$ cat src/rtl/spi_slave_if.sv
`timescale 1ns/1ps
// spi_slave_if: SPI command-frame deserialiser with a serial read-data return path.
// Define SPI_FRAME_ERR_EN to add the frame_err early-release pulse output.
module spi_slave_if #(
  parameter int FRAME_W = 10,
  parameter int DATA_W  = 8
) (
  input  logic               clk,
  input  logic               reset,
  input  logic               ss_n,
  input  logic               mosi,
  output logic               miso,
  output logic [FRAME_W-1:0] rx_data,
  output logic               rx_valid,
  input  logic [DATA_W-1:0]  tx_data,
  input  logic               tx_valid
`ifdef SPI_FRAME_ERR_EN
  ,
  output logic               frame_err
`endif
);
  localparam int CNT_W = $clog2(FRAME_W + 1);
  localparam int TX_W  = $clog2(DATA_W);
  localparam logic [CNT_W-1:0] BIT_LAST = CNT_W'(FRAME_W - 1);
  localparam logic [CNT_W-1:0] BIT_DONE = CNT_W'(FRAME_W);
  localparam logic [TX_W-1:0]  TX_LAST  = TX_W'(DATA_W - 1);

  typedef enum logic [2:0] {IDLE, CHK_CMD, WRITE, READ_ADD, READ_DATA} state_t;
  state_t state, state_nxt;

  logic [CNT_W-1:0]   bit_cnt;
  logic [FRAME_W-2:0] shift_reg;
  logic               rd_addr_done;
  logic [DATA_W-2:0]  tx_sh;
  logic [TX_W-1:0]    tx_left;
  logic               tx_busy, tx_fin;
  logic               abort, frame_done, sample_bit, last_bit, tx_load, tx_shift;

  always_ff @(posedge clk or posedge reset) begin
    if (reset) state <= IDLE;
    else       state <= state_nxt;
  end

  always_comb begin
    state_nxt = state;
    case (state)
      IDLE:      if (!ss_n) state_nxt = CHK_CMD;
      CHK_CMD: begin
        if (ss_n)              state_nxt = IDLE;
        else if (!mosi)        state_nxt = WRITE;
        else if (rd_addr_done) state_nxt = READ_DATA;
        else                   state_nxt = READ_ADD;
      end
      WRITE, READ_ADD, READ_DATA: if (ss_n) state_nxt = IDLE;
      default:   state_nxt = IDLE;
    endcase
  end

  // Once all frame bits are in, bit_cnt parks at BIT_DONE and extra mosi bits are dropped.
  always_comb begin
    abort      = (state != IDLE) && ss_n;
    frame_done = (bit_cnt == BIT_DONE);
    sample_bit = (state != IDLE) && !ss_n && !frame_done;
    last_bit   = sample_bit && (bit_cnt == BIT_LAST);
    tx_load    = (state == READ_DATA) && !ss_n && frame_done && !tx_busy && !tx_fin && tx_valid;
    tx_shift   = (state == READ_DATA) && !ss_n && tx_busy;
  end

  always_ff @(posedge clk or posedge reset) begin
    if (reset) begin
      bit_cnt      <= '0;
      shift_reg    <= '0;
      rx_data      <= '0;
      rx_valid     <= 1'b0;
      rd_addr_done <= 1'b0;
    end else begin
      rx_valid <= last_bit;
      if (state == IDLE || abort) begin
        bit_cnt   <= '0;
        shift_reg <= '0;
      end else if (sample_bit) begin
        bit_cnt   <= bit_cnt + CNT_W'(1);
        shift_reg <= {shift_reg[FRAME_W-3:0], mosi};
      end
      if (last_bit) begin
        rx_data <= {shift_reg, mosi};
        if (state == READ_ADD)       rd_addr_done <= 1'b1;
        else if (state == READ_DATA) rd_addr_done <= 1'b0;
      end
    end
  end

  // First response bit goes out on the load edge; tx_left counts the bits still queued.
  always_ff @(posedge clk or posedge reset) begin
    if (reset) begin
      miso    <= 1'b0;
      tx_sh   <= '0;
      tx_left <= '0;
      tx_busy <= 1'b0;
      tx_fin  <= 1'b0;
    end else if (state == IDLE || abort) begin
      miso    <= 1'b0;
      tx_sh   <= '0;
      tx_left <= '0;
      tx_busy <= 1'b0;
      tx_fin  <= 1'b0;
    end else if (tx_load) begin
      miso    <= tx_data[DATA_W-1];
      tx_sh   <= tx_data[DATA_W-2:0];
      tx_left <= TX_LAST;
      tx_busy <= 1'b1;
    end else if (tx_shift) begin
      if (tx_left != '0) begin
        miso    <= tx_sh[DATA_W-2];
        tx_sh   <= {tx_sh[DATA_W-3:0], 1'b0};
        tx_left <= tx_left - TX_W'(1);
      end else begin
        miso    <= 1'b0;
        tx_busy <= 1'b0;
        tx_fin  <= 1'b1;
      end
    end
  end

`ifdef SPI_FRAME_ERR_EN
  logic tx_all_out;
  assign tx_all_out = tx_fin || (tx_busy && (tx_left == '0));

  always_ff @(posedge clk or posedge reset) begin
    if (reset) frame_err <= 1'b0;
    else       frame_err <= abort && (!frame_done || ((state == READ_DATA) && !tx_all_out));
  end
`endif

endmodule

$ cat config.mk
export PLATFORM = ihp-sg13g2
export DESIGN_NAME = spi_slave_if
export DESIGN_NICKNAME = d
export VERILOG_FILES = /design/src/rtl/spi_slave_if.sv
export SDC_FILE = /design/constraint.sdc
export NUM_CORES = 1
export LEC_CHECK = 0
export ABC_CLOCK_PERIOD_IN_PS = 1800
export BUFFER_PORTS_ARGS = -buffer_cell sg13g2_buf_2
export CAP_MARGIN = 10
export CORE_ASPECT_RATIO = 2
export CORE_UTILIZATION = 40
export CTS_BUF_LIST = sg13g2_buf_8
export CTS_CLUSTER_SIZE = 7
export DETAILED_ROUTE_END_ITERATION = 10
export PLACE_DENSITY_LB_ADDON = 0.15
export SLEW_MARGIN = 25
export SYNTH_ARGS = -nofsm -noshare
export SYNTH_HDL_FRONTEND = slang
export SYNTH_SLANG_ARGS = --single-unit
$ cat constraint.sdc
create_clock -name clk -period 1.8 [get_ports clk]
set_clock_uncertainty 0.05 [all_clocks]
set_input_delay 0.18 -clock clk [delete_from_list [all_inputs] [get_ports clk]]
set_output_delay 0.18 -clock clk [all_outputs]
set_load 0.02 [all_outputs]
==> impl_metrics.env, run 1 <==
export IMPL_status="finished clean"
export IMPL_h_tree_depth=3
export IMPL_synth_top_cell_by_area="dfrbpq_1"
export IMPL_finalSetupViolations=0
export IMPL_maxCapViolCount=0
export IMPL_cp_required_ns=1.80
export IMPL_netlist_area_leader_share_pct=58.8
export IMPL_maxSlewHeadroom_pct=87.8
export IMPL_rows=34
export IMPL_synth_most_common_cell="dfrbpq_1"
export IMPL_gp_congestion=0.508
export IMPL_finalCritPeriodShare_pct=72.4
export IMPL_synth_area_leaders="dfrbpq_1, mux2_1, nand2_1, a21oi_1, a221oi_1"
export IMPL_wl_per_cell_um=26.4
export IMPL_grt_pass1_wl_um=10100
export IMPL_well_tap_count=0
export IMPL_diodes=0
export IMPL_postSynthAreaPerCell_um2=18.8
export IMPL_boundaryPins=25
export IMPL_dr_pass1_iters=5
export IMPL_end_kind="flop"
export IMPL_synth_common_cells="dfrbpq_1, nand2_1, a21oi_1"
export IMPL_min_period_ns=1.30
export IMPL_die_h_um=166
export IMPL_hp_class="input port to flop"
export IMPL_grt_max_degree=9
export IMPL_initial_core_util_pct=41.0
export IMPL_yosysUniqueCellTypes=29
export IMPL_ant_nets=0
export IMPL_power_leakage_nw=291
export IMPL_fmax_mhz=767
export IMPL_hold_buffers=0
export IMPL_grt_usage_pct=5.78
export IMPL_finalHoldViolCount=0
export IMPL_wl_metal4_um=158
export IMPL_path_clk_slew_ns=0.03
export IMPL_seq_area_frac_synth_pct=58.8
export IMPL_ys_warnings_count=1
export IMPL_crit_fanout=8
export IMPL_finalSetupTns_ns=0
export IMPL_largest_reg_flops=10
export IMPL_grt_overflow_total=0
export IMPL_post_cts_setup_buffers=0
export IMPL_dieArea_mm2=0.0166
export IMPL_power_mw=1.96
export IMPL_drcViolationCount=0
export IMPL_drt_wl_total_um=6090
export IMPL_wl_metal2_um=3750
export IMPL_cp_arrival_ns=1.31
export IMPL_clk_latency_ns=0.18
export IMPL_cts_sinks=41
export IMPL_drv_fanout=0
export IMPL_coreArea_mm2=0.00833
export IMPL_final_nets=239
export IMPL_ir_drop_mv=3.84
export IMPL_grt_pass1_vias=1461
export IMPL_syn_inst=182
export IMPL_numCtsBuffers=9
export IMPL_drt_iter0_drc=84
export IMPL_tightest_slew_ns=0.306
export IMPL_start_kind="flop"
export IMPL_hold_depth=3
export IMPL_synth_fp_nets=195
export IMPL_area_growth_pct=14.4
export IMPL_wl_metal3_um=2180
export IMPL_reg2reg_depth=4
export IMPL_place_port_buffers=24
export IMPL_rsz0062_at_grt="false"
export IMPL_cellPowerDensity_mw_per_mm2=502
export IMPL_grt_antenna_before_repair=0
export IMPL_clk_path_buf_depth=2
export IMPL_drive_gt1_share_pct=17.3
export IMPL_drv_slew=0
export IMPL_vias_per_cell=6.22
export IMPL_ys_ff_latch=41
export IMPL_cts_tree="done"
export IMPL_vias=1436
export IMPL_syn_cell_area_mm2=0.00342
export IMPL_post_cts_resized=0
export IMPL_ys_flop_type="dfrbpq_1"
export IMPL_dp_hpwl_um=4790
export IMPL_die_w_um=100
export IMPL_path_class="flop to flop"
export IMPL_cts_root_buf="buf_8"
export IMPL_utilization_pct=46.9
==> layout make-up <==
class / count / area (um^2)
fillers: 506 / 4420
flip-flops and latches: 41 / 2010
multi-input cells: 119 / 1240
repair buffers: 39 / 327
clock buffers: 9 / 212
inverters: 16 / 87.1
clock inverters: 7 / 38.1
==> per-stage QoR <==
step                      hold WS (ns)  cells  setup WS [ns]  cell area, um^2
after floorplan                  0.188    182          0.648             3420
final                            0.134    231          0.497             3910
after CTS                        0.124    231          0.473             3910
after detailed placement         0.245    215          0.489             3660
after global routing             0.130    231          0.389             3910
after global placement           0.234    215          0.514             3660
==> power by group <==
group          internal [mW]  switching, mW
Combinational         0.0282         0.0428
Clock                  0.379          0.255
Sequential              1.25        0.00959
==> logic make-up (layout without fill, tap and decap cells) <==
kind of cell | Yosys count | after routing | synth area share, %
compound gates | 39 | 39 | 12.0
xor+xnor | 2 | 2 | 0.850
buf+inv | 22 | 71 | 5.05
flops | 41 | 41 | 58.8
mux | 10 | 10 | 5.31
simple gates | 68 | 68 | 18.0
==> worst max-delay path, stage by stage (launching register included) <==
cell and delay, ns:
dfrbpq_1 0.26, nor3_2 0.09, nor4_2 0.30, buf_1 0.27, mux2_1 0.21
==> final timing paths <==
path,from,endpoint,slack [ns]
setup / recovery,state[0],rx_data[1],0.50
hold / removal,tx_data[1],tx_sh[1],0.13
setup reg to reg,state[0],rx_data[1],0.50
hold reg to reg,tx_fin,tx_fin,0.25
max in group asynchronous,reset,tx_sh[3],0.96
min in group asynchronous,reset,shift_reg[0],0.23
==> cells in the final DEF (no fill, tap or decap) <==
cell type / netlist / layout
and2_1: 3 / 3
nor4_1: 2 / 2
nor2_2: 3 / 3
nor2b_1: 6 / 6
o21ai_1: 11 / 11
a221oi_1: 9 / 9
mux2_1: 10 / 10
buf_1: 2 / 15
nor3_2: 2 / 2
nor4_2: 1 / 1
dfrbpq_1: 41 / 41
and4_1: 1 / 1
nand4_1: 1 / 1
nand3_1: 2 / 2
nand2_1: 23 / 23
nor3_1: 4 / 4
a21o_1: 2 / 2
inv_1: 16 / 23
a21oi_1: 17 / 17
nand2b_1: 8 / 8
buf_2: 1 / 24
nor2b_2: 1 / 1
nand3b_1: 1 / 1
and3_1: 1 / 1
or2_1: 1 / 1
xor2_1: 2 / 2
nor2_1: 8 / 8
buf_8: 2 / 9
==> per-layer routing <==
metal / track usage (%) / part of all wire (%)
Metal5: 0 / 0
Metal3: 7.03 / 36
Metal4: 0 / 2.6
Metal2: 16.9 / 62
Note: power is estimated with default switching activity, not from simulation.
==> run 2, diff against run 1 <==
ABC_CLOCK_PERIOD_IN_PS = 1200   (was 1800)
clock period = 1.2 ns   (was 1.8 ns; I/O delays follow)
==> impl_metrics.env, run 2 (same netlist as run 1, synthesis figures left out) <==
export IMPL_final_nets=249
export IMPL_initial_core_util_pct=41.0
export IMPL_status="finished clean"
export IMPL_crit_fanout=5
export IMPL_wl_per_cell_um=26.4
export IMPL_layout_commonest_cell="dfrbpq_1"
export IMPL_die_h_um=166
export IMPL_finalHoldViolCount=0
export IMPL_dr_pass1_iters=4
export IMPL_tightest_slew_ns=0.268
export IMPL_drive_gt1_share_pct=19.9
export IMPL_end_kind="flop"
export IMPL_rows=34
export IMPL_cp_required_ns=1.18
export IMPL_most_common_layout_cells="dfrbpq_1, buf_2, nand2_1, inv_1, buf_1"
export IMPL_power_leakage_nw=287
export IMPL_vias_per_cell=6.07
export IMPL_boundaryPins=25
export IMPL_grt_antenna_before_repair=0
export IMPL_vias=1463
export IMPL_path_class="flop to flop"
export IMPL_start_kind="flop"
export IMPL_diodes=0
export IMPL_ir_drop_mv=12.2
export IMPL_drt_iter0_drc=141
export IMPL_die_w_um=100
export IMPL_largest_reg_flops=10
export IMPL_well_tap_count=0
export IMPL_place_inst=223
export IMPL_fmax_mhz=891
export IMPL_p_comb_share_pct=3.9
export IMPL_finalSetupViolations=0
export IMPL_hold_buffers=0
export IMPL_cts_root_buf="buf_8"
export IMPL_wl_metal4_um=86
export IMPL_clk_latency_ns=0.17
export IMPL_grt_max_degree=9
export IMPL_internal_power_mw=2.49
export IMPL_hp_class="input port to flop"
export IMPL_pwr_share_seq_pct=64.3
export IMPL_rsz0062_at_grt="false"
export IMPL_cts_tree="done"
export IMPL_ant_nets=0
export IMPL_cp_arrival_ns=1.11
export IMPL_fin_cells=241
export IMPL_wl_metal2_um=4070
export IMPL_coreArea_mm2=0.00833
export IMPL_wl_metal3_um=2200
export IMPL_switchingPower_uw=451
export IMPL_drv_slew=0
export IMPL_finalSetupTns_ns=0
export IMPL_path_clk_slew_ns=0.03
export IMPL_clk_path_buf_depth=2
export IMPL_h_tree_depth=3
export IMPL_grt_usage_pct=5.84
export IMPL_power_share_clock_pct=31.9
export IMPL_drcViolationCount=0
export IMPL_grt_pass1_wl_um=10100
export IMPL_min_period_ns=1.12
export IMPL_cts_sinks=41
export IMPL_maxSlewHeadroom_pct=89.3
export IMPL_gp_congestion=0.497
export IMPL_maxCapViolCount=0
export IMPL_drt_wl_total_um=6350
export IMPL_drv_fanout=0
export IMPL_cellPowerDensity_mw_per_mm2=729
export IMPL_area_growth_pct=18.0
export IMPL_fillers=496
export IMPL_dieArea_mm2=0.0166
export IMPL_dp_hpwl_um=5000
export IMPL_grt_pass1_vias=1444
export IMPL_place_port_buffers=24
export IMPL_finalCritPeriodShare_pct=93.5
export IMPL_numCtsBuffers=9
export IMPL_grt_overflow_total=0
export IMPL_swShare_pct=15.3
## run 2: layer usage
metal	global-route usage [%]	share of wire (%)
Metal3	6.82	35
Metal5	0	0
Metal2	17.5	64
Metal4	0	1.4
## run 2: cell type report
cell class | instances | area, um^2 | share of cell area [%]
flip-flops and latches | 41 | 2010 | 49.9
multi-input cells | 119 | 1240 | 30.7
repair buffers | 49 | 446 | 11.1
clock buffers | 9 | 212 | 5.27
inverters | 16 | 87.1 | 2.16
clock inverters | 7 | 38.1 | 0.946
## run 2: per-stage QoR
step	area (um^2)	power, mW	util, %	setup WS, ns	hold slack (ns)
2_1_floorplan	3420	1.97	-	0.108	0.128
3_3_place_gp	3740	2.01	44.9	0.0854	0.236
3_5_place_dp	3740	2.02	44.9	0.0645	0.237
4_1_cts	3990	2.96	47.9	0.0474	0.0665
5_1_grt	4030	3.03	48.4	0.000609	0.0634
6_report	4030	2.94	48.4	0.0775	0.0728
## run 2: power groups by stage
| stage | registers [mW] | logic [mW] | clock network [mW] |
|---|---|---|---|
| after floorplan | 1.90 | 0.0702 | 0 |
| after global placement | 1.90 | 0.110 | 0 |
| after detailed placement | 1.90 | 0.112 | 0 |
| after CTS | 1.89 | 0.113 | 0.956 |
| final | 1.89 | 0.113 | 0.937 |
| after global routing | 1.89 | 0.126 | 1.01 |
## run 2: repair_timing
| item | CTS | global route |
|---|---|---|
| setup buffers | 0 | 2 |
| resized for setup | 0 | 4 |
| setup endpoints to repair | 0 | 10 |
## run 2: critical path: stages (launching register included)
cell and delay (ns):
dfrbpq_1 0.20, nor2b_1 0.16, and4_1 0.18, o21ai_1 0.12, buf_2 0.13, a221oi_1 0.13
## run 2: worst paths after layout
path                             from    endpoint  slack [ns]  depth (start not counted)
max                        bit_cnt[3]    tx_sh[4]        0.08                          5
min                        tx_data[3]    tx_sh[3]        0.07                          3
min reg2reg                    tx_fin      tx_fin        0.24                          2
max in group asynchronous       reset  bit_cnt[2]        0.58                          3
max reg2reg                bit_cnt[3]    tx_sh[4]        0.08                          5
min in group asynchronous       reset  tx_left[2]        0.22                          2
==> run 3, diff against run 2 <==
==> constraint.sdc (replaced) <==
create_clock -name clk -period 1.2 [get_ports clk]
set_clock_uncertainty 0.05 [all_clocks]
set_input_delay 0.06 -clock clk [delete_from_list [all_inputs] [get_ports clk]]
set_output_delay 0.06 -clock clk [all_outputs]
set_load 0.02 [all_outputs]
==> impl_metrics.env, run 3 (same netlist as run 1, synthesis figures left out) <==
export IMPL_status="finished clean"
export IMPL_wl_metal4_um=273
export IMPL_drv_slew=0
export IMPL_fmax_mhz=917
export IMPL_hold_start="tx_data[2]"
export IMPL_fin_cells=239
export IMPL_place_inst=223
export IMPL_rr_startpoint="bit_cnt[3]"
export IMPL_cts_sinks=41
export IMPL_dieArea_mm2=0.0166
export IMPL_post_cts_resized=0
export IMPL_maxCapViolCount=0
export IMPL_coreArea_mm2=0.00833
export IMPL_utilization_pct=47.8
export IMPL_finalCritPeriodShare_pct=90.8
export IMPL_whs_ns=0.0149
export IMPL_clk_path_buf_depth=2
export IMPL_rows=34
export IMPL_finalWorstSetupSlack_ns=0.110
export IMPL_grt_overflow_total=0
export IMPL_rsz0062_at_grt="false"
export IMPL_well_tap_count=0
export IMPL_power_mw=2.93
export IMPL_drt_iter0_drc=82
export IMPL_cts_root_buf="buf_8"
export IMPL_vias_per_cell=6.25
export IMPL_wl_metal2_um=3780
export IMPL_drcViolationCount=0
export IMPL_end_kind="flop"
export IMPL_wl_per_cell_um=25.4
export IMPL_crit_fanout=5
export IMPL_die_w_um=100
export IMPL_metal2_usage_pct=17.3
export IMPL_final_cell_area_mm2=0.00398
export IMPL_ir_drop_mv=3.11
export IMPL_grt_antenna_before_repair=0
export IMPL_initial_core_util_pct=41.0
export IMPL_use_metal3_pct=6.46
export IMPL_cp_arrival_ns=1.07
export IMPL_layout_commonest_cell="dfrbpq_1"
export IMPL_drt_wl_total_um=6080
export IMPL_finalSetupViolations=0
export IMPL_dr_pass1_iters=4
export IMPL_path_class="flop to flop"
export IMPL_maxSlewHeadroom_pct=91.6
export IMPL_gp_congestion=0.499
export IMPL_dp_hpwl_um=4920
export IMPL_finalHoldViolCount=0
export IMPL_grt_pass1_wl_um=9790
export IMPL_die_h_um=166
export IMPL_post_dp_cell_area_mm2=0.00372
export IMPL_grt_max_degree=9
export IMPL_boundaryPins=25
export IMPL_path_clk_slew_ns=0.03
export IMPL_crit_start="bit_cnt[3]"
export IMPL_grt_usage_pct=5.70
export IMPL_top_usage_layer="Metal2"
export IMPL_post_cts_setup_buffers=0
export IMPL_cellPowerDensity_mw_per_mm2=735
export IMPL_power_leakage_nw=286
export IMPL_h_tree_depth=3
export IMPL_area_growth_pct=16.6
export IMPL_ant_nets=0
export IMPL_tightest_slew_ns=0.210
export IMPL_wl_metal3_um=2030
export IMPL_hold_buffers=0
export IMPL_cp_required_ns=1.18
export IMPL_vias=1493
export IMPL_place_port_buffers=24
export IMPL_hp_class="input port to flop"
export IMPL_cts_tree="done"
export IMPL_pre_cts_ws_ns=0.0603
export IMPL_drive_gt1_share_pct=19.7
export IMPL_grt_pass1_vias=1449
export IMPL_largest_reg_flops=10
export IMPL_drv_fanout=0
export IMPL_grt_util_metal4_pct=0
export IMPL_numCtsBuffers=9
export IMPL_most_common_layout_cells="dfrbpq_1, buf_2, nand2_1, inv_1, buf_1"
export IMPL_start_kind="flop"
export IMPL_finalSetupTns_ns=0
export IMPL_min_period_ns=1.09
export IMPL_diodes=0
export IMPL_clk_latency_ns=0.17
export IMPL_final_nets=247
-- run 3: final cells by class --
class                           instances  area [um^2]
Sequential cell                        41         2010
Clock inverter                          7         38.1
Inverter                               16         87.1
Clock buffer                            9          212
Timing Repair Buffer                   47          392
Fill cell                             505         4340
Multi-Input combinational cell        119         1240
-- run 3: critical path, stage by stage, from the launching register on --
cell	delay (ns)
dfrbpq_1	0.20
nor2b_1	0.15
and4_1	0.17
o21ai_1	0.11
buf_2	0.13
a221oi_1	0.13
-- run 3: report_power, final --
part           switching, mW  internal (mW)
Sequential            0.0161           1.87
Combinational         0.0643         0.0450
Clock                  0.363          0.568
-- run 3: final timing paths --
path | endpoint | slack, ns | cells past startpoint
worst max register to register | tx_sh[4] | 0.11 | 5
max in group asynchronous | shift_reg[5] | 0.56 | 4
worst max-delay path | tx_sh[4] | 0.11 | 5
worst min-delay path | tx_sh[2] | 0.01 | 3
worst min register to register | tx_fin | 0.24 | 2
min in group asynchronous | tx_sh[1] | 0.15 | 2
-- run 3: layer usage --
layer   up-vias  part of all wire, %
Metal4        0                  4.5
Metal1      768                    -
Metal2      683                   62
Metal5        -                    0
Metal3       42                   33
